--- config.mk ---
export PLATFORM = asap7
export DESIGN_NAME = reset_sequencer
export DESIGN_NICKNAME = d
export VERILOG_FILES = /design/src/rtl/reset_sequencer.sv
export SDC_FILE = /design/constraint.sdc
export NUM_CORES = 1
export LEC_CHECK = 0
export ABC_AREA = 1
export BUFFER_PORTS_ARGS = -buffer_cell BUFx2_ASAP7_75t_R
export CAP_MARGIN = 20
export CORE_ASPECT_RATIO = 1.2
export CORE_MARGIN = 3
export CORE_UTILIZATION = 23
export CORNER = BC
export DETAILED_ROUTE_END_ITERATION = 12
export GPL_TIMING_DRIVEN = 0
export MAX_ROUTING_LAYER = M5
export PLACE_DENSITY_LB_ADDON = 0.3
export SLEW_MARGIN = 30
export SYNTH_ARGS = -nofsm -noshare
export SYNTH_HDL_FRONTEND = slang
export SYNTH_SLANG_ARGS = --single-unit
--- constraint.sdc ---
# times in ps, capacitances in fF
create_clock -name clk -period 245 [get_ports clk]
set_clock_uncertainty 20 [all_clocks]
set_input_delay 49 -clock clk [delete_from_list [all_inputs] [get_ports clk]]
set_output_delay 49 -clock clk [all_outputs]
set_load 0.5 [all_outputs]
--- src/rtl/reset_sequencer.sv ---
// Power-up / recovery reset sequencer: waits for stable PLL lock, then releases
// NUM_STAGES reset domains in order, each gated on its own synchronised done ack.
module reset_sequencer #(
    parameter int NUM_STAGES     = 3,
    parameter int HOLD_CYCLES    = 16,
    parameter int SETTLE_CYCLES  = 64,
    parameter int GAP_CYCLES     = 8,
    parameter int TIMEOUT_CYCLES = 1024,
    parameter int MAX_RETRY      = 3,
    parameter int SYNC_STAGES    = 3,
    parameter int CNT_W          = 16
) (
    input  logic                  clk,
    input  logic                  resetn_async,
    input  logic                  pll_locked,
    input  logic [NUM_STAGES-1:0] stage_done,
    input  logic                  sw_reset_req,
    output logic [NUM_STAGES-1:0] stage_resetn,
    output logic                  seq_done,
    output logic                  seq_fault,
    output logic [2:0]            seq_state,
    output logic [1:0]            retry_cnt
);

    localparam int IDX_W = (NUM_STAGES > 1) ? $clog2(NUM_STAGES) : 1;

    typedef enum logic [2:0] {
        S_RESET_ALL = 3'd0,
        S_WAIT_LOCK = 3'd1,
        S_SETTLE    = 3'd2,
        S_RELEASE   = 3'd3,
        S_WAIT_DONE = 3'd4,
        S_GAP       = 3'd5,
        S_DONE      = 3'd6,
        S_FAULT     = 3'd7
    } state_e;

    state_e                state_q, state_d;
    logic [CNT_W-1:0]      cnt_q, cnt_d;
    logic [IDX_W-1:0]      idx_q, idx_d;
    logic [1:0]            retry_q, retry_d, retry_inc;
    logic [NUM_STAGES-1:0] rstn_q, rstn_d;
    logic                  done_q, done_d;
    logic                  fault_q, fault_d;
    logic                  locked_s, lock_lost;
    logic [NUM_STAGES-1:0] done_s;

    (* ASYNC_REG = "TRUE" *) logic [SYNC_STAGES-1:0] lock_sync_q;

    always_ff @(posedge clk or negedge resetn_async) begin
        if (!resetn_async) lock_sync_q <= '0;
        else               lock_sync_q <= {lock_sync_q[SYNC_STAGES-2:0], pll_locked};
    end
    assign locked_s = lock_sync_q[SYNC_STAGES-1];

    for (genvar i = 0; i < NUM_STAGES; i++) begin : g_done_sync
        (* ASYNC_REG = "TRUE" *) logic [SYNC_STAGES-1:0] sync_q;
        always_ff @(posedge clk or negedge resetn_async) begin
            if (!resetn_async) sync_q <= '0;
            else               sync_q <= {sync_q[SYNC_STAGES-2:0], stage_done[i]};
        end
        assign done_s[i] = sync_q[SYNC_STAGES-1];
    end

    always_ff @(posedge clk or negedge resetn_async) begin
        if (!resetn_async) begin
            state_q <= S_RESET_ALL;
            cnt_q   <= '0;
            idx_q   <= '0;
            retry_q <= '0;
            rstn_q  <= '0;
            done_q  <= 1'b0;
            fault_q <= 1'b0;
        end else begin
            state_q <= state_d;
            cnt_q   <= cnt_d;
            idx_q   <= idx_d;
            retry_q <= retry_d;
            rstn_q  <= rstn_d;
            done_q  <= done_d;
            fault_q <= fault_d;
        end
    end

    assign retry_inc = (retry_q == 2'd3) ? 2'd3 : retry_q + 2'd1;
    assign lock_lost = !locked_s &&
                       (state_q inside {S_RELEASE, S_WAIT_DONE, S_GAP, S_DONE});

    // Priority: sw request, lock loss, then per-state timeout/done/terminal count.
    always_comb begin
        state_d = state_q;
        cnt_d   = cnt_q;
        idx_d   = idx_q;
        retry_d = retry_q;
        if (sw_reset_req) begin
            state_d = S_RESET_ALL;
            cnt_d   = '0;
            retry_d = '0;
        end else if (lock_lost) begin
            state_d = S_RESET_ALL;
            cnt_d   = '0;
        end else begin
            case (state_q)
                S_RESET_ALL: begin
                    if (cnt_q == CNT_W'(HOLD_CYCLES - 1)) begin
                        state_d = S_WAIT_LOCK;
                        cnt_d   = '0;
                        idx_d   = '0;
                    end else begin
                        cnt_d = cnt_q + CNT_W'(1);
                    end
                end
                S_WAIT_LOCK: begin
                    if (locked_s) begin
                        state_d = S_SETTLE;
                        cnt_d   = '0;
                    end
                end
                S_SETTLE: begin
                    if (!locked_s) begin
                        state_d = S_WAIT_LOCK;
                        cnt_d   = '0;
                    end else if (cnt_q == CNT_W'(SETTLE_CYCLES - 1)) begin
                        state_d = S_RELEASE;
                    end else begin
                        cnt_d = cnt_q + CNT_W'(1);
                    end
                end
                S_RELEASE: begin
                    state_d = S_WAIT_DONE;
                    cnt_d   = '0;
                end
                S_WAIT_DONE: begin
                    if (done_s[idx_q]) begin
                        if (idx_q == IDX_W'(NUM_STAGES - 1)) begin
                            state_d = S_DONE;
                        end else begin
                            state_d = S_GAP;
                            cnt_d   = '0;
                        end
                    end else if (cnt_q == CNT_W'(TIMEOUT_CYCLES - 1)) begin
                        retry_d = retry_inc;
                        if (int'(retry_inc) >= MAX_RETRY) begin
                            state_d = S_FAULT;
                        end else begin
                            state_d = S_RESET_ALL;
                            cnt_d   = '0;
                        end
                    end else begin
                        cnt_d = cnt_q + CNT_W'(1);
                    end
                end
                S_GAP: begin
                    if (cnt_q == CNT_W'(GAP_CYCLES - 1)) begin
                        state_d = S_RELEASE;
                        idx_d   = idx_q + IDX_W'(1);
                    end else begin
                        cnt_d = cnt_q + CNT_W'(1);
                    end
                end
                default: ;
            endcase
        end
    end

    // Registered outputs follow the state being entered, so a release edge
    // raises stage_resetn[idx] together with the move into WAIT_DONE.
    always_comb begin
        rstn_d  = rstn_q;
        done_d  = (state_d == S_DONE);
        fault_d = (state_d == S_FAULT);
        case (state_d)
            S_RESET_ALL, S_WAIT_LOCK, S_SETTLE, S_FAULT: rstn_d = '0;
            S_WAIT_DONE: begin
                if (state_q == S_RELEASE)
                    rstn_d = rstn_q | (NUM_STAGES'(1) << idx_q);
            end
            S_DONE: rstn_d = '1;
            default: ;
        endcase
    end

    assign stage_resetn = rstn_q;
    assign seq_done     = done_q;
    assign seq_fault    = fault_q;
    assign seq_state    = state_q;
    assign retry_cnt    = retry_q;

endmodule
--- asap7_excerpts/config.mk ---
# From asap7/config.mk (excerpt)
# The design's config.mk overrides what is set with ?=.
export DONT_USE_CELLS          = *x1p*_ASAP7* *xp*_ASAP7*
export DONT_USE_CELLS          += SDF* ICG*
export IO_PLACER_H             ?= M4
export IO_PLACER_V             ?= M5
export MIN_ROUTING_LAYER       ?= M2
export MIN_CLK_ROUTING_LAYER   ?= M4
export MAX_ROUTING_LAYER       ?= M7
--- asap7_excerpts/tech.lef ---
# From asap7/lef/asap7_tech_1x_201209.lef (excerpt)
LAYER M1
  TYPE ROUTING ;
  DIRECTION VERTICAL ;
  PITCH 0.036 ;
  WIDTH 0.018 ;
END M1
LAYER M2
  TYPE ROUTING ;
  DIRECTION HORIZONTAL ;
  WIDTH 0.018 ;
  PITCH 0.045 0.036 ;
END M2
LAYER M3
  TYPE ROUTING ;
  DIRECTION VERTICAL ;
  PITCH 0.036 ;
  WIDTH 0.018 ;
END M3
LAYER M4
  TYPE ROUTING ;
  DIRECTION HORIZONTAL ;
  PITCH 0.048 ;
  WIDTH 0.024 ;
END M4
LAYER M5
  TYPE ROUTING ;
  DIRECTION VERTICAL ;
  PITCH 0.048 ;
  WIDTH 0.024 ;
END M5
LAYER M6
  TYPE ROUTING ;
  DIRECTION HORIZONTAL ;
  PITCH 0.064 ;
  WIDTH 0.032 ;
END M6
LAYER M7
  TYPE ROUTING ;
  DIRECTION VERTICAL ;
  PITCH 0.064 ;
  WIDTH 0.032 ;
  TYPE ROUTING ;
  DIRECTION VERTICAL ;
END M7
# From asap7/lef/asap7sc7p5t_28_R_1x_220121a.lef (excerpt)
SITE asap7sc7p5t
  CLASS CORE ;
  SIZE 0.054 BY 0.270 ;
END asap7sc7p5t
--- asap7_excerpts/setRC.tcl ---
# From asap7/setRC.tcl (excerpt)
# kohm/um and fF/um, for estimates until the routed wires are extracted.
set_layer_rc -layer M2 -resistance 4.62311E-02 -capacitance 1.84542E-01
set_layer_rc -layer M3 -resistance 3.63251E-02 -capacitance 1.53955E-01
set_layer_rc -layer M4 -resistance 2.03083E-02 -capacitance 1.89434E-01
set_layer_rc -layer M5 -resistance 1.93005E-02 -capacitance 1.71593E-01
set_layer_rc -layer M6 -resistance 1.18619E-02 -capacitance 1.76146E-01
set_layer_rc -layer M7 -resistance 1.25311E-02 -capacitance 1.47030E-01
set_wire_rc -signal -resistance 3.23151E-02 -capacitance 1.73323E-01
set_wire_rc -clock -resistance 5.13971E-02 -capacitance 1.44549E-01
--- asap7_excerpts/cells.lib ---
/* Excerpt of the cell library that the flow read, with its values unchanged. It holds, for a
   selection of cell families, the type with the most instances after synthesis (run 1). It also
   covers part of the worst setup path after synthesis (run 1). Some of that path's arcs have their
   delay table, in full. The other tables are samples, cut to their first index points. Units and
   nominal conditions, the same in each file, are given once. Everything else is left out. */
/* asap7/lib/NLDM/asap7sc7p5t_INVBUF_RVT_FF_nldm_220122.lib.gz */
library (asap7sc7p5t_INVBUF_RVT_FF_nldm_211120) {
  delay_model : table_lookup;
  capacitive_load_unit (1,ff);
  leakage_power_unit : "1pW";
  time_unit : "1ps";
  voltage_unit : "1V";
  nom_temperature : 0;
  nom_voltage : 0.77;
  operating_conditions (PVT_0P77V_0C) {
    process : 1;
    temperature : 0;
    voltage : 0.77;
  }
  lu_table_template (delay_template_7x7_x1) {
    variable_1 : input_net_transition;
    variable_2 : total_output_net_capacitance;
  }
  cell (BUFx3_ASAP7_75t_R) {
    area : 0.08748;
    pin (Y) {
      direction : output;
      function : "A";
      timing () {
        related_pin : "A";
        timing_sense : positive_unate;
        timing_type : combinational;
        cell_rise (delay_template_7x7_x1) {
          index_1 ("5, 10, 20, 40, 80, 160, 320");
          index_2 ("1.44, 2.88, 5.76, 11.52, 23.04, 46.08, 92.16");
          values ( \
            "11.5991, 13.2707, 16.1685, 21.4832, 31.7658, 52.1587, 92.8633", \
            "13.1278, 14.7776, 17.6644, 22.9715, 33.2555, 53.6453, 94.3518", \
            "15.8255, 17.495, 20.3944, 25.6585, 35.9459, 56.3511, 97.0527", \
            "19.397, 21.1285, 24.0605, 29.4169, 39.6587, 60.0748, 100.767", \
            "24.01, 25.8579, 28.8689, 34.2457, 44.549, 64.9698, 105.804", \
            "29.7434, 31.8028, 35.0564, 40.4207, 50.6544, 71.1613, 111.883", \
            "36.184, 38.5544, 42.1955, 48.0169, 58.3653, 78.6883, 119.356" \
          );
        }
      }
    }
    pin (A) {
      direction : input;
      capacitance : 0.693513;
      rise_capacitance : 0.693366;
      fall_capacitance : 0.693513;
    }
  }
  cell (INVx1_ASAP7_75t_R) {
    area : 0.04374;
    leakage_power () {
      value : 32.6162;
    }
    pin (Y) {
      direction : output;
      function : "!A";
    }
    pin (A) {
      direction : input;
      capacitance : 0.683716;
      rise_capacitance : 0.683678;
      fall_capacitance : 0.683716;
    }
  }
}
/* asap7/lib/NLDM/asap7sc7p5t_SIMPLE_RVT_FF_nldm_211120.lib.gz */
library (asap7sc7p5t_SIMPLE_RVT_FF_nldm_250407) {
  lu_table_template (delay_template_7x7) {
    variable_1 : input_net_transition;
    variable_2 : total_output_net_capacitance;
  }
  power_lut_template (power_template_7x7) {
    variable_1 : input_transition_time;
    variable_2 : total_output_net_capacitance;
  }
  cell (NAND2x1_ASAP7_75t_R) {
    area : 0.08748;
    cell_leakage_power : 73.0228;
    leakage_power () {
      value : 73.0228;
    }
    pin (Y) {
      direction : output;
      function : "(!A) + (!B)";
    }
    pin (A) {
      direction : input;
      capacitance : 1.07898;
      rise_capacitance : 1.07898;
      fall_capacitance : 1.04531;
    }
    pin (B) {
      direction : input;
      capacitance : 1.08055;
      rise_capacitance : 1.07894;
      fall_capacitance : 1.08055;
    }
  }
  cell (NOR2x1_ASAP7_75t_R) {
    area : 0.08748;
    cell_leakage_power : 45.8729;
    leakage_power () {
      value : 45.8729;
    }
    pin (Y) {
      direction : output;
      function : "(!A * !B)";
      internal_power () {
        related_pin : "B";
        rise_power (power_template_7x7) {
          index_1 ("5, 10, 20");
          index_2 ("0.72, 1.44, 2.88");
          values ( \
            "0.582777, 0.596245, 0.607077", \
            "0.567803, 0.578972, 0.593691", \
            "0.565157, 0.570824, 0.580211" \
          );
        }
      }
    }
    pin (A) {
      direction : input;
      capacitance : 1.08944;
      rise_capacitance : 1.05275;
      fall_capacitance : 1.08944;
    }
    pin (B) {
      direction : input;
      capacitance : 1.10419;
      rise_capacitance : 1.10419;
      fall_capacitance : 1.10223;
    }
  }
  cell (NOR2x2_ASAP7_75t_R) {
    area : 0.1458;
    pin (Y) {
      direction : output;
      function : "(!A * !B)";
      timing () {
        related_pin : "B";
        timing_sense : negative_unate;
        timing_type : combinational;
        cell_fall (delay_template_7x7) {
          index_1 ("5, 10, 20, 40, 80, 160, 320");
          index_2 ("1.44, 2.88, 5.76, 11.52, 23.04, 46.08, 92.16");
          values ( \
            "5.86813, 7.70801, 11.1926, 17.9782, 31.4243, 58.2218, 111.784", \
            "7.20706, 9.18673, 12.7118, 19.545, 33.0224, 59.8424, 113.377", \
            "8.93499, 11.553, 15.7468, 22.679, 36.2024, 63.0602, 116.682", \
            "11.2469, 14.6501, 20.1329, 28.7236, 42.6161, 69.531, 123.135", \
            "14.3224, 18.793, 26.023, 37.358, 54.6758, 82.4575, 136.105", \
            "18.4472, 24.3319, 33.7411, 48.7668, 71.5415, 106.529, 162.142", \
            "23.7494, 31.6237, 44.0818, 63.6772, 93.9787, 140.067, 210.148" \
          );
        }
      }
    }
    pin (A) {
      direction : input;
      capacitance : 2.10831;
      rise_capacitance : 2.03878;
      fall_capacitance : 2.10831;
    }
    pin (B) {
      direction : input;
      capacitance : 2.22658;
      rise_capacitance : 2.22658;
      fall_capacitance : 2.22236;
    }
  }
}
/* asap7/lib/NLDM/asap7sc7p5t_SEQ_RVT_FF_nldm_220123.lib */
library (asap7sc7p5t_SEQ_RVT_FF_nldm_220123) {
  lu_table_template (delay_template_7x7) {
    variable_1 : input_net_transition;
    variable_2 : total_output_net_capacitance;
  }
  power_lut_template (passive_power_template_7x1) {
    variable_1 : input_transition_time;
  }
  cell (DFFASRHQNx1_ASAP7_75t_R) {
    area : 0.37908;
    leakage_power () {
      value : 190.671;
    }
    pin (QN) {
      direction : output;
      function : "IQN";
      timing () {
        related_pin : "CLK";
        timing_sense : non_unate;
        timing_type : rising_edge;
        cell_rise (delay_template_7x7) {
          index_1 ("5, 10, 20, 40, 80, 160, 320");
          index_2 ("0.72, 1.44, 2.88, 5.76, 11.52, 23.04, 46.08");
          values ( \
            "36.9439, 40.4758, 46.3054, 55.9834, 72.4464, 103.23, 163.707", \
            "38.459, 42.001, 47.8334, 57.5094, 74.0094, 104.727, 165.441", \
            "41.1668, 44.7092, 50.5411, 60.2201, 76.7139, 107.432, 168.159", \
            "45.1073, 48.6359, 54.4694, 64.1477, 80.6348, 111.372, 172.001", \
            "50.24, 53.786, 59.6159, 69.2883, 85.7843, 116.456, 177.253", \
            "56.9003, 60.432, 66.263, 75.9417, 92.3965, 123.158, 183.723", \
            "64.9872, 68.507, 74.3301, 83.9773, 100.474, 131.281, 191.669" \
          );
        }
      }
    }
    pin (CLK) {
      direction : input;
      capacitance : 0.503152;
      rise_capacitance : 0.503152;
      fall_capacitance : 0.502958;
      internal_power () {
        when : "(!D * !RESETN * !SETN * !QN)";
        rise_power (passive_power_template_7x1) {
          index_1 ("5, 10");
          values ( \
            "0.3345, 0.32966" \
          );
        }
      }
    }
    pin (D) {
      direction : input;
      capacitance : 0.623429;
      rise_capacitance : 0.623429;
      fall_capacitance : 0.620511;
    }
    pin (RESETN) {
      direction : input;
      capacitance : 0.802909;
      rise_capacitance : 0.802909;
      fall_capacitance : 0.800303;
    }
    pin (SETN) {
      direction : input;
      capacitance : 1.16446;
      rise_capacitance : 1.16211;
      fall_capacitance : 1.16446;
    }
    ff (IQN,IQNN) {
      clear : "!SETN";
      clocked_on : "CLK";
      next_state : "!D";
      preset : "!RESETN";
    }
  }
}
# Yosys cells after proc, flatten, opt, wreduce, memory -nomap -nowiden
# Index checks and enable logic that the tools add are counted.
[word_totals] regBits=40 latchBits=0 ram_bits=0 mem_bits_ro=0 in_bits=7 elab_cells=99 n_memories=0
[classes] addsub=3 multipliers=0 div=0 n_lt_le_gt_ge=2 n_eq_ne=27 shift=1 mux=37 n_bitwise=3 reduce_logical=15
[op_table] operator="$mux 16" n=11
[op_table] operator="$pmux 16 s6" n=1
[op_table] operator="$mux 3" n=11
[op_table] operator="$eq 3x3->1 const B" n=6
[op_table] operator="$mux 2" n=9
[op_table] operator="$pmux 3 s6" n=1
[op_table] operator="$add 16x1->16 const B" n=1
[op_table] operator="$eq 16x10->1 const B" n=1
[op_table] operator="$eq 16x3->1 const B" n=1
[op_table] operator="$eq 16x4->1 const B" n=1
[op_table] operator="$eq 16x6->1 const B" n=1
[op_table] operator="$ne 5x5->1 const B" n=2
[op_table] operator="$eq 3x2->1 const B" n=3
[op_table] operator="$pmux 3 s3" n=1
[op_table] operator="$ne 2x2->1 const B" n=4
[op_table] operator="$ne 4x4->1 const B" n=2
[op_table] operator="$reduce_bool 8->1" n=1
[op_table] operator="$eq 3x1->1 const B" n=2
[op_table] operator="$logic_not 3->1" n=2
[op_table] operator="$ne 6x6->1 const B" n=1
[op_table] operator="$reduce_and 6->1" n=1
[op_table] operator="$reduce_bool 2->1" n=3
[op_table] operator="$reduce_and 5->1" n=1
[op_table] operator="$add 2x1->2 const B" n=2
[op_table] operator="17 further kinds" n=19

# Logic depth before layout (Yosys ltp)
# Gate-level depths: netlist (run 1).
[logic_depth] ltp_word=13 ltp_mapped=14 mapped_depth_nobuf=13

# Worst setup path before layout (run 1)
# No wires, ideal clock.
[synth_timing] kind="flip-flop to flip-flop" startpoint="reg cnt_q[4]" endpoint="reg cnt_q[15]" setup_ps=14.6 arrival_ps=230.2 required_ps=210.4 path_slack_ps=-19.9 stages_incl_launch_ff=12 n_path_buf=2 cell_sequence="DFFASRHQNx1 -> NOR2x1 -> NAND2x1 -> NOR2x2 -> NAND3x1 -> INVx1 -> AO21x1 -> NOR2x1 -> OA21x2 -> BUFx6f -> BUFx3 -> AO21x2"
[synth_between] elab_chain_cells=6 word_cells_on_any_way=18 classes_between="add/sub: 1; eq/ne: 7; mux: 9; reduce/logical: 1"
[synth_lines] item="start: declaration" line="39" text="logic [CNT_W-1:0] cnt_q, cnt_d;"
[synth_lines] item="start signal: assignment" line="76" text="cnt_q <= cnt_d;"
[synth_lines] item="$add 16x1->16 or $eq 16x10->1 (tied branches)"
[synth_lines] item="$mux 16, on equally long branches" line="141, 123"
[synth_lines] item="$mux 16, on equally long branches" line="134, 120"
[synth_lines] item="$pmux 16 s6" line="103" text="case (state_q)"
[synth_lines] item="$mux 16" line="99" text="end else if (lock_lost) begin"
[synth_lines] item="$mux 16" line="95" text="if (sw_reset_req) begin"
# Several ways; a longest one is shown, not always the timed one. The select of a mux whose other input is x is not followed.
# A chain may end at the register's enable or synchronous reset.

# Worst setup path in the final report (run 1)
[layout_timing] startpoint="reg cnt_q[1]" endpoint="reg rstn_q[1], in the netlist stage_resetn[1]"
[layout_between] elab_chain_cells=10 word_cells_on_any_way=24 classes_between="eq/ne: 10; mux: 10; reduce/logical: 4"
[layout_lines] item="$eq 16x10->1 or $eq 16x6->1 (tied branches)" line="141, 123"
[layout_lines] item="$mux 3, on equally long branches" line="141, 123"
[layout_lines] item="$mux 3, on equally long branches" line="134, 120"
[layout_lines] item="$pmux 3 s6 *" line="103"
[layout_lines] item="$mux 3 *" line="99"
[layout_lines] item="$mux 3 *" line="95"
[layout_lines] item="$eq 3x3->1, or another cell as far along" line="172" text="case (state_d)"
[layout_lines] item="$reduce_or 4->1" line="172"
[layout_lines] item="$reduce_bool 3->1 (no line)"
[layout_lines] item="$reduce_and 2->1 (no line)"
[layout_lines] item="end signal: assignment" line="79" text="rstn_q <= rstn_d;"
[layout_lines] item="end: declaration" line="42" text="logic [NUM_STAGES-1:0] rstn_q, rstn_d;"
# Every way passes the cells marked *; elsewhere a longest branch is shown, timed or not.

# The excerpt's cells in the synthesized netlist (run 1)
[synth_cells_by_type] lib_cell="INVx1" n=47 total_area_um2=2.056
[synth_cells_by_type] lib_cell="DFFASRHQNx1" n=40 total_area_um2=15.163
[synth_cells_by_type] lib_cell="NOR2x1" n=34 total_area_um2=2.974
[synth_cells_by_type] lib_cell="NAND2x1" n=27 total_area_um2=2.362
[synth_cells_by_type] lib_cell="NOR2x2" n=5 total_area_um2=0.729
[synth_cells_by_type] lib_cell="BUFx3" n=2 total_area_um2=0.175
[synth_cells_by_type] lib_cell="types not in the excerpt (29)" n=126 total_area_um2=14.536
[synth_cells_by_type] lib_cell="all cells" n=281 total_area_um2=37.995

# Slew, load and delay along the worst setup path after synthesis (run 1)
# No wires, ideal clock.
[synth_path_start] kind="flip-flop to flip-flop" launch_clk_at_ps=0.0
[synth_path_arcs] lib_cell="DFFASRHQNx1" arc="CLK->QN" edge_in_out="rise->rise" input_slew_ps=0.0 fanout=5 output_load_fF=4.81 arc_delay_ps=51.2
[synth_path_arcs] lib_cell="NOR2x1" arc="A->Y" edge_in_out="rise->fall" input_slew_ps=38.4 fanout=2 output_load_fF=2.09 arc_delay_ps=18.8
[synth_path_arcs] lib_cell="NAND2x1" arc="A->Y" edge_in_out="fall->rise" input_slew_ps=21.4 fanout=1 output_load_fF=2.23 arc_delay_ps=17.3
[synth_path_arcs] lib_cell="NOR2x2" arc="B->Y" edge_in_out="rise->fall" input_slew_ps=21.0 fanout=7 output_load_fF=7.40 arc_delay_ps=18.0
[synth_path_arcs] lib_cell="NAND3x1" arc="B->Y" edge_in_out="fall->rise" input_slew_ps=25.4 fanout=3 output_load_fF=3.01 arc_delay_ps=22.3
[synth_path_arcs] lib_cell="INVx1" arc="A->Y" edge_in_out="rise->fall" input_slew_ps=29.0 fanout=1 output_load_fF=0.63 arc_delay_ps=7.9
[synth_path_arcs] lib_cell="AO21x1" arc="A2->Y" edge_in_out="fall->fall" input_slew_ps=9.6 fanout=1 output_load_fF=1.10 arc_delay_ps=15.9
[synth_path_arcs] lib_cell="NOR2x1" arc="B->Y" edge_in_out="fall->rise" input_slew_ps=9.0 fanout=1 output_load_fF=0.61 arc_delay_ps=6.8
[synth_path_arcs] lib_cell="OA21x2" arc="A1->Y" edge_in_out="rise->rise" input_slew_ps=9.7 fanout=1 output_load_fF=1.33 arc_delay_ps=17.0
[synth_path_arcs] lib_cell="BUFx6f" arc="A->Y" edge_in_out="rise->rise" input_slew_ps=8.4 fanout=10 output_load_fF=10.85 arc_delay_ps=16.5
[synth_path_arcs] lib_cell="BUFx3" arc="A->Y" edge_in_out="rise->rise" input_slew_ps=14.2 fanout=10 output_load_fF=8.10 arc_delay_ps=21.0
[synth_path_arcs] lib_cell="AO21x2" arc="A2->Y" edge_in_out="rise->rise" input_slew_ps=19.3 fanout=1 output_load_fF=0.62 arc_delay_ps=17.6
[synth_capture] arrival_ps=230.2 required_ps=210.4 path_slack_ps=-19.9

==> impl_results.html, run 1 <==
<table>
<tr><th>Metric</th><th>Value</th></tr>
<tr><th colspan="2">Worst setup path</th></tr>
<tr><td>Critical path startpoint category</td><td>flip-flop</td></tr>
<tr><td>Worst setup path class</td><td>flip-flop to flip-flop</td></tr>
<tr><td>Top Family by Delay on Critical Path</td><td>simple AND/OR/NAND/NOR gates</td></tr>
<tr><td>Data arrival, critical path</td><td>268 ps</td></tr>
<tr><td>Worst path buffer plus inverter count</td><td>1</td></tr>
<tr><td>Number of cells on the worst reg-to-reg path</td><td>11</td></tr>
<tr><td>Number of gates on the worst path with buffers counted</td><td>11</td></tr>
<tr><td>Required time reported for the critical path endpoint</td><td>254 ps</td></tr>
<tr><td>CP max-delay cell</td><td>DFFASRHQNx1</td></tr>
<tr><td>Max incr delay on CP</td><td>50 ps</td></tr>
<tr><td>Cell with the most instances on the worst path</td><td>NOR2x2</td></tr>
<tr><td>Category of the worst setup path capture point</td><td>flip-flop</td></tr>
<tr><td>CP max FO</td><td>6</td></tr>
<tr><td>Cell-by-cell trace of the critical path</td><td>NOR2x2 -&gt; NAND2x2 -&gt; NOR2x2 -&gt; NAND3x2 -&gt; BUFx6f -&gt; OAI21x1 -&gt; NOR2x2 -&gt; OAI21x1 -&gt; NAND3x1 -&gt; NAND3x1 -&gt; NAND2x1</td></tr>
<tr><th colspan="2">Clocking</th></tr>
<tr><td>CTS clock-pin slew for the worst setup and hold paths</td><td>18 ps</td></tr>
<tr><td>Max Buffers Root-to-Sink</td><td>2</td></tr>
<tr><td>H-tree levels</td><td>2</td></tr>
<tr><td>Clock root cell</td><td>BUFx4</td></tr>
<tr><td>TritonCTS clock tree</td><td>done</td></tr>
<tr><td>Insertion delay of the later-clocked pin in the worst-skew pair</td><td>43 ps</td></tr>
<tr><td>Number of buffers added by the clock tree synthesis step</td><td>5</td></tr>
<tr><td>Number of sinks on the clock net</td><td>40</td></tr>
<tr><th colspan="2">STA</th></tr>
<tr><td>Hold slack final</td><td>6.80 ps</td></tr>
<tr><td>Share of the cycle needed by the critical path after routing</td><td>105%</td></tr>
<tr><td>Final min period</td><td>258 ps</td></tr>
<tr><td>Slew of the pin with the lowest slew margin</td><td>139 ps</td></tr>
<tr><td>Relative slew slack</td><td>56.5%</td></tr>
<tr><td>Total count of max-transition violations in the final report</td><td>0</td></tr>
<tr><td>Final hold violation count</td><td>0</td></tr>
<tr><td>Unrepaired setup endpoints after global routing</td><td>yes</td></tr>
<tr><td>Maximum operating frequency</td><td>3.87 GHz</td></tr>
<tr><td>Setup violations, final</td><td>20</td></tr>
<tr><td>Setup slack of the critical path after layout</td><td>-13.4 ps</td></tr>
<tr><th colspan="2">Logic synthesis</th></tr>
<tr><td>Cell area after technology mapping</td><td>38.0 um2</td></tr>
<tr><td>Main combinational cell family by area after synthesis</td><td>simple AND/OR/NAND/NOR gates</td></tr>
<tr><td>Unique masters post-synth</td><td>35</td></tr>
<tr><td>Fraction of synthesis flops using an asynchronous set or reset pin</td><td>100%</td></tr>
<tr><td>Synth area leaders</td><td>DFFASRHQNx1 (40%), NOR2x1 (7.8%), NAND2x1 (6.2%)</td></tr>
<tr><td>Mean post-synth cell area</td><td>0.135 um2</td></tr>
<tr><td>Post-synthesis share of cell area spent on xor and xnor gates</td><td>3.84%</td></tr>
<tr><td>Flops &amp; latches, synth</td><td>40</td></tr>
<tr><td>Most used standard cell by instance count after synthesis</td><td>INVx1</td></tr>
<tr><td>Commonest register cell after synthesis</td><td>DFFASRHQNx1</td></tr>
<tr><td>Area share of fa/ha/maj cells after synthesis</td><td>0%</td></tr>
<tr><td>Area share of and/or/nand/nor cells after synthesis</td><td>31.7%</td></tr>
<tr><td>Cell type with the highest aggregate area in the netlist</td><td>DFFASRHQNx1</td></tr>
<tr><td>Ranking of synthesized cells by instance count</td><td>INVx1 (47), DFFASRHQNx1 (40), NOR2x1 (34)</td></tr>
<tr><td>YS warnings</td><td>1</td></tr>
<tr><td>Area fraction of the dominant cell type after synthesis</td><td>39.9%</td></tr>
<tr><td>Synth Instances</td><td>281</td></tr>
<tr><td>Register area share after synthesis</td><td>39.9%</td></tr>
<tr><td>Synthesized-area fraction occupied by ao, oa, aoi and oai cells</td><td>16.4%</td></tr>
<tr><th colspan="2">Floorplanning</th></tr>
<tr><td>Die height</td><td>20.1 um</td></tr>
<tr><td>Starting utilization of the core area</td><td>23.7%</td></tr>
<tr><td>Area of the core</td><td>161 um2</td></tr>
<tr><td>Area enclosed by the die boundary</td><td>356 um2</td></tr>
<tr><td>Placement row count</td><td>51</td></tr>
<tr><td>Chip width</td><td>17.7 um</td></tr>
<tr><td>Total I/O pin count</td><td>17</td></tr>
<tr><th colspan="2">Route</th></tr>
<tr><td>Post-route M2 wirelength</td><td>280 um</td></tr>
<tr><td>Total routed wirelength</td><td>719 um</td></tr>
<tr><td>Average wire length per cell after detail routing</td><td>1.41 um</td></tr>
<tr><td>Initial DRT Pass Iterations</td><td>3</td></tr>
<tr><td>Routed vias/inst</td><td>4.98</td></tr>
<tr><td>Final ANT Viol Nets</td><td>0</td></tr>
<tr><td>DR WL M3</td><td>396 um</td></tr>
<tr><td>Highest routing layer actually used</td><td>M5</td></tr>
<tr><td>DRC violation count after routing</td><td>0</td></tr>
<tr><td>M4 Routed Length</td><td>19 um</td></tr>
<tr><td>Number of violations reported at the end of detailed-routing iteration 0</td><td>33</td></tr>
<tr><td>Via count</td><td>2536</td></tr>
<tr><th colspan="2">Power</th></tr>
<tr><td>Share of power burned in the clock network</td><td>37.3%</td></tr>
<tr><td>Leakage power total</td><td>33.1 nW</td></tr>
<tr><td>Pint</td><td>0.288 mW</td></tr>
<tr><td>PwrDens</td><td>8110 nW/um2</td></tr>
<tr><td>Seq pwr share</td><td>43.9%</td></tr>
<tr><td>Fraction of power spent switching nets</td><td>31.4%</td></tr>
<tr><td>Max VDD drop</td><td>2.45 mV</td></tr>
<tr><td>PnR Total Power</td><td>0.420 mW</td></tr>
<tr><td>Combinational Power Share</td><td>18.7%</td></tr>
<tr><td>Switching power</td><td>0.132 mW</td></tr>
<tr><th colspan="2">Placed design</th></tr>
<tr><td>Worst slack at placement</td><td>-32.0 ps</td></tr>
<tr><td>Port-buffer cells</td><td>16</td></tr>
<tr><td>Area post-placement</td><td>44.5 um2</td></tr>
<tr><td>Global placer's final weighted congestion</td><td>0.558</td></tr>
<tr><td>Detailed-placement wirelength estimate</td><td>533 um</td></tr>
<tr><th colspan="2">Final layout</th></tr>
<tr><td>Utilization after layout</td><td>32.2%</td></tr>
<tr><td>Sequential cell area</td><td>15.2 um2</td></tr>
<tr><td>Fraction of final layout cells with drive strength greater than 1</td><td>44.0%</td></tr>
<tr><td>Area occupied by multi-input gates</td><td>20.7 um2</td></tr>
<tr><td>Area added between synthesis and finish</td><td>36.1%</td></tr>
<tr><td>Number of antenna diodes</td><td>0</td></tr>
<tr><td>Layout fillers</td><td>794</td></tr>
<tr><td>Nets@finish</td><td>413</td></tr>
<tr><td>Final design instance area without fill</td><td>51.7 um2</td></tr>
<tr><th colspan="2">Global route</th></tr>
<tr><td>Largest net degree at the start of global routing</td><td>41</td></tr>
<tr><td>Global router's overall resource usage</td><td>3.34%</td></tr>
<tr><td>Wire length of the first global-routing pass</td><td>1.21 mm</td></tr>
<tr><td>Number of global-route vias before repair</td><td>2475</td></tr>
<tr><td>Leftover overflow at the end of global routing</td><td>0</td></tr>
<tr><th colspan="2">Run status</th></tr>
<tr><td>Status</td><td>complete, but fails checks</td></tr>
<tr><td>Failing checks</td><td>setup timing</td></tr>
<tr><th colspan="2">Run</th></tr>
<tr><td>Number of maximum-capacitance constraint violations</td><td>0</td></tr>
<tr><th colspan="2">Hold path</th></tr>
<tr><td>HP Class</td><td>input pin to asynchronous set/reset pin</td></tr>
</table>
-- power groups by stage --
stage	Clock [mW]	Sequential, mW	Combinational (mW)
2_1_floorplan	0	0.190	0.0495
5_1_grt	0.170	0.185	0.0834
3_3_place_gp	0	0.191	0.0601
6_report	0.157	0.184	0.0786
3_5_place_dp	0	0.191	0.0606
4_1_cts	0.162	0.184	0.0782
-- placed cells by master, fill, tap and decap left out, drive strengths merged --
cell type	Yosys	final
NOR3	2	2
AOI21	13	13
AND3	10	10
NAND3	8	8
AO21	16	16
OA211	2	2
OAI21	12	12
AOI211	1	1
OR2	2	2
INV	53	53
XNOR2	5	5
NAND2	34	34
OR3	1	1
OA21	8	8
TIEHI	1	40
BUF	4	91
AOI22	1	1
XOR2	4	4
DFFASRHQN	40	40
NOR2	39	39
OR4	2	2
OAI22	3	3
AND2	20	20
-- worst paths after layout --
kind,slack [ps],to,start
min in group clk,8,retry_cnt[1],sw_reset_req
min reg2reg,10,g_done_sync[1].sync_q[1],g_done_sync[1].sync_q[0]
max,-13,stage_resetn[1],cnt_q[1]
min,7,stage_resetn[0],resetn_async
max reg2reg,-13,stage_resetn[1],cnt_q[1]
max in group asynchronous,165,g_done_sync[2].sync_q[2],resetn_async
-- sequential cells by signal, summed over array words and instances (netlist names) --
register / flops
g_done_sync.sync_q: 9
retry_cnt: 2
seq_state: 3
idx_q: 2
cnt_q: 16
seq_done: 1
stage_resetn: 3
lock_sync_q: 3
seq_fault: 1
-- metal layers --
layer  up-vias  global-route usage (%)
M5           0                   0.713
M3          40                    5.76
M4          12                   0.769
M7           -                       -
M1        1078                       -
M6           0                       -
M2        1406                    5.07
-- per-stage QoR --
| step | setup TNS [ps] | instances |
|---|---|---|
| after floorplan | -162 | 320 |
| after global placement | -519 | 438 |
| after detailed placement | -524 | 438 |
| after CTS | -220 | 496 |
| after global routing | -393 | 509 |
| final | -188 | 509 |
-- timing repair --
action | 4_1_cts | 5_1_grt
endpoints found under the setup margin | 21 | 21
hold buffers | 9 | 0
pin swaps | 31 | 27
gates cloned | 2 | 0
resized for setup | 11 | 5
setup buffers | 39 | 13
endpoints found under the hold margin | 5 | 0
-- cells by family (layout without fill, tap and decap cells) --
logic type / count (synthesis) / count (layout)
simple gates: 118 / 118
buf+inv: 57 / 144
compound gates: 56 / 56
flops: 40 / 40
xor+xnor: 9 / 9
other cells: 1 / 40
-- final cells by class --
| type | count | share of cell area (%) |
|---|---|---|
| inverters | 53 | 5.02 |
| flip-flops and latches | 40 | 29.3 |
| tie cells | 40 | 3.38 |
| multi-input cells | 183 | 40.1 |
| plain buffers | 4 | 1.47 |
| repair buffers | 79 | 13.4 |
| clock buffers | 8 | 1.61 |
| well taps | 102 | 5.75 |
(Power assumes the default switching activity.)
==> inputs of run 2 (changes only) <==
CORE_UTILIZATION = 55   (was 23)
==> impl_results.html, run 2 (same netlist as run 1, synthesis figures left out) <==
<table>
<tr><th>Metric</th><th>Value</th></tr>
<tr><th colspan="2">Floorplanning</th></tr>
<tr><td>Area of the core</td><td>65.3 um2 (-59%)</td></tr>
<tr><td>Area enclosed by the die boundary</td><td>205 um2 (-42%)</td></tr>
<tr><td>Chip width</td><td>13.6 um (-23%)</td></tr>
<tr><td>Total I/O pin count</td><td>17 (unchanged)</td></tr>
<tr><td>Starting utilization of the core area</td><td>58.2% (+35 points)</td></tr>
<tr><td>Placement row count</td><td>32 (-37%)</td></tr>
<tr><td>Die height</td><td>15.1 um (-25%)</td></tr>
<tr><th colspan="2">Worst setup path</th></tr>
<tr><td>FF-to-FF End</td><td>stage_resetn[1]</td></tr>
<tr><td>Worst setup slack for register-to-register paths</td><td>-21 ps (-7 ps)</td></tr>
<tr><td>Required time reported for the critical path endpoint</td><td>254 ps (about the same)</td></tr>
<tr><td>Category of the worst setup path capture point</td><td>flip-flop</td></tr>
<tr><td>Critical path startpoint category</td><td>flip-flop</td></tr>
<tr><td>Critical R2R Launch</td><td>seq_state[2]</td></tr>
<tr><td>Data arrival, critical path</td><td>275 ps (+7 ps)</td></tr>
<tr><td>CP max FO</td><td>4 (-2)</td></tr>
<tr><td>Worst setup path class</td><td>flip-flop to flip-flop</td></tr>
<tr><td>Number of cells on the worst reg-to-reg path</td><td>11 (unchanged)</td></tr>
<tr><th colspan="2">Final layout</th></tr>
<tr><td>Most common library cell in the layout ignoring fill and taps</td><td>BUFx3</td></tr>
<tr><td>Max reg flops</td><td>16 (unchanged)</td></tr>
<tr><td>Final non-filler cell total</td><td>474 (-6.9%)</td></tr>
<tr><td>Largest register by flop count</td><td>cnt_q</td></tr>
<tr><td>Largest registers</td><td>cnt_q x16, g_done_sync.sync_q x9</td></tr>
<tr><td>Fraction of final layout cells with drive strength greater than 1</td><td>46.8% (+2.8 points)</td></tr>
<tr><td>Area added between synthesis and finish</td><td>35.8%</td></tr>
<tr><td>Number of antenna diodes</td><td>0 (unchanged)</td></tr>
<tr><td>Nets@finish</td><td>416 (+0.73%)</td></tr>
<tr><td>Highest-count cells in the layout ignoring fill and taps</td><td>BUFx3 (50), DFFASRHQNx1 (40), TIEHIx1 (40)</td></tr>
<tr><td>Final design instance area without fill</td><td>51.6 um2 (-0.25%)</td></tr>
<tr><th colspan="2">Global route</th></tr>
<tr><td>Global router's overall resource usage</td><td>5.88% (+2.5 points)</td></tr>
<tr><td>Number of global-route vias before repair</td><td>2647 (+6.9%)</td></tr>
<tr><td>Leftover overflow at the end of global routing</td><td>0 (unchanged)</td></tr>
<tr><td>Wire length of the first global-routing pass</td><td>1.24 mm (+2.8%)</td></tr>
<tr><td>Largest net degree at the start of global routing</td><td>41 (unchanged)</td></tr>
<tr><th colspan="2">STA</th></tr>
<tr><td>Unrepaired setup endpoints after global routing</td><td>yes</td></tr>
<tr><td>Hold slack final</td><td>4.74 ps (-2.06 ps)</td></tr>
<tr><td>Final min period</td><td>266 ps (+7.45 ps)</td></tr>
<tr><td>Share of the cycle needed by the critical path after routing</td><td>109% (+3.0 points)</td></tr>
<tr><td>Setup slack of the critical path after layout</td><td>-20.9 ps (-7.45 ps)</td></tr>
<tr><td>Setup violations, final</td><td>23 (+15%)</td></tr>
<tr><td>Final hold violation count</td><td>0 (unchanged)</td></tr>
<tr><td>Maximum operating frequency</td><td>3.76 GHz (-2.8%)</td></tr>
<tr><td>Slew of the pin with the lowest slew margin</td><td>131 ps (-8.27 ps)</td></tr>
<tr><td>Relative slew slack</td><td>59.1% (+2.6 points)</td></tr>
<tr><td>Total count of max-transition violations in the final report</td><td>0 (unchanged)</td></tr>
<tr><th colspan="2">Placed design</th></tr>
<tr><td>Port-buffer cells</td><td>16 (unchanged)</td></tr>
<tr><td>Area post-placement</td><td>43.4 um2 (-2.5%)</td></tr>
<tr><td>Detailed-placement wirelength estimate</td><td>483 um (-9.5%)</td></tr>
<tr><td>Worst slack at placement</td><td>-30.6 ps (+1.38 ps)</td></tr>
<tr><td>Cells after DPL</td><td>400 (-8.7%)</td></tr>
<tr><td>Global placer's final weighted congestion</td><td>0.574 (+2.9%)</td></tr>
<tr><th colspan="2">Route</th></tr>
<tr><td>Via count</td><td>2845 (+12%)</td></tr>
<tr><td>Total routed wirelength</td><td>817 um (+14%)</td></tr>
<tr><td>Average wire length per cell after detail routing</td><td>1.72 um (+22%)</td></tr>
<tr><td>Routed vias/inst</td><td>6.00 (+20%)</td></tr>
<tr><td>Initial DRT Pass Iterations</td><td>4 (+1)</td></tr>
<tr><td>Final ANT Viol Nets</td><td>0 (unchanged)</td></tr>
<tr><td>Number of violations reported at the end of detailed-routing iteration 0</td><td>51 (+55%)</td></tr>
<tr><td>DRC violation count after routing</td><td>0 (unchanged)</td></tr>
<tr><th colspan="2">Power</th></tr>
<tr><td>Share of power burned in the clock network</td><td>33.1% (-4.2 points)</td></tr>
<tr><td>Seq pwr share</td><td>46.9% (+3.0 points)</td></tr>
<tr><td>Fraction of power spent switching nets</td><td>37.6% (+6.2 points)</td></tr>
<tr><td>PnR Total Power</td><td>0.395 mW (-6.0%)</td></tr>
<tr><td>PwrDens</td><td>7650 nW/um2 (-5.7%)</td></tr>
<tr><td>Combinational Power Share</td><td>20.0% (+1.3 points)</td></tr>
<tr><td>Leakage power total</td><td>33.7 nW (+1.9%)</td></tr>
<tr><td>Switching power</td><td>0.148 mW (+12%)</td></tr>
<tr><td>Pint</td><td>0.246 mW (-14%)</td></tr>
<tr><td>Max VDD drop</td><td>2.20 mV (-10%)</td></tr>
<tr><th colspan="2">Clocking</th></tr>
<tr><td>Max Buffers Root-to-Sink</td><td>2 (unchanged)</td></tr>
<tr><td>CTS clock-pin slew for the worst setup and hold paths</td><td>31 ps (+13 ps)</td></tr>
<tr><td>TritonCTS clock tree</td><td>done</td></tr>
<tr><td>Clock root cell</td><td>BUFx2</td></tr>
<tr><td>H-tree levels</td><td>2 (unchanged)</td></tr>
<tr><td>Insertion delay of the later-clocked pin in the worst-skew pair</td><td>43 ps (about the same)</td></tr>
<tr><td>Number of buffers added by the clock tree synthesis step</td><td>5 (unchanged)</td></tr>
<tr><td>Number of sinks on the clock net</td><td>40 (unchanged)</td></tr>
<tr><th colspan="2">Run status</th></tr>
<tr><td>Failing checks</td><td>setup timing</td></tr>
<tr><td>Status</td><td>complete, but fails checks</td></tr>
<tr><th colspan="2">Run</th></tr>
<tr><td>Number of maximum-capacitance constraint violations</td><td>0 (unchanged)</td></tr>
<tr><th colspan="2">Hold path</th></tr>
<tr><td>HP Class</td><td>input pin to flip-flop</td></tr>
<tr><td>Worst min-delay path endpoint</td><td>retry_cnt[1]</td></tr>
<tr><td>Hold Path Cell Cnt</td><td>3</td></tr>
<tr><td>Hold Startpoint</td><td>sw_reset_req</td></tr>
</table>
[run 2: stage by stage]
stage	setup TNS, ps	utilization (%)
4_1_cts	-245	76.6
3_5_place_dp	-487	66.4
6_report	-360	79.0
2_1_floorplan	-162	-
3_3_place_gp	-447	66.4
5_1_grt	-524	79.0
[run 2: worst max-delay path, cell delays in order (launching register included)]
cell and delay [ps]:
DFFASRHQNx1 62, INVx4 11, OR3x1 26, NOR2x1 10, INVx1 10, AND2x2 17, NAND2x1 10, NOR2x1 13
AOI21x1 21, XOR2x1 29, NAND3x1 11, NAND2x1 10
[run 2: worst max path at each step]
stage | from | to | cells past startpoint
floorplan | cnt_q[0] | cnt_q[0] | 12
global placement | cnt_q[0] | cnt_q[11] | 12
detailed placement | cnt_q[0] | stage_resetn[1] | 12
CTS | cnt_q[1] | stage_resetn[2] | 11
global route | seq_state[2] | stage_resetn[2] | 11
finish | seq_state[2] | stage_resetn[1] | 11
[run 2: layout make-up]
type	count	area, um2
multi-input combinational	183	21.4
sequential	40	15.2
fill	264	13.7
timing repair buffer	82	7.39
inverter	53	2.61
tap	64	1.87
tie	40	1.75
buffer	4	0.758
clock buffer	5	0.365
clock inverter	3	0.277
[run 2: timing repair]
item,in CTS,in global routing
pin swaps,28,33
resized for setup,20,12
gates cloned,2,1
hold buffers,9,0
hold endpoints to repair,5,0
setup buffers,45,10
setup endpoints to repair,21,23
[run 2: power groups by stage]
stage          Sequential (mW)  Combinational [mW]  Clock, mW
3_5_place_dp             0.192              0.0598          0
4_1_cts                  0.185              0.0765      0.131
3_3_place_gp             0.191              0.0592          0
6_report                 0.185              0.0788      0.131
5_1_grt                  0.186              0.0826      0.138
2_1_floorplan            0.190              0.0495          0
[run 2: metal layers]
layer  global-route usage (%)  wire, um  vias to the layer above
M7                          -         0                        -
M2                       9.62       268                     1567
M4                       1.68        86                       16
M6                          -         0                        0
M3                       9.63       452                      180
M1                          -         -                     1082
M5                      0.798        10                        0
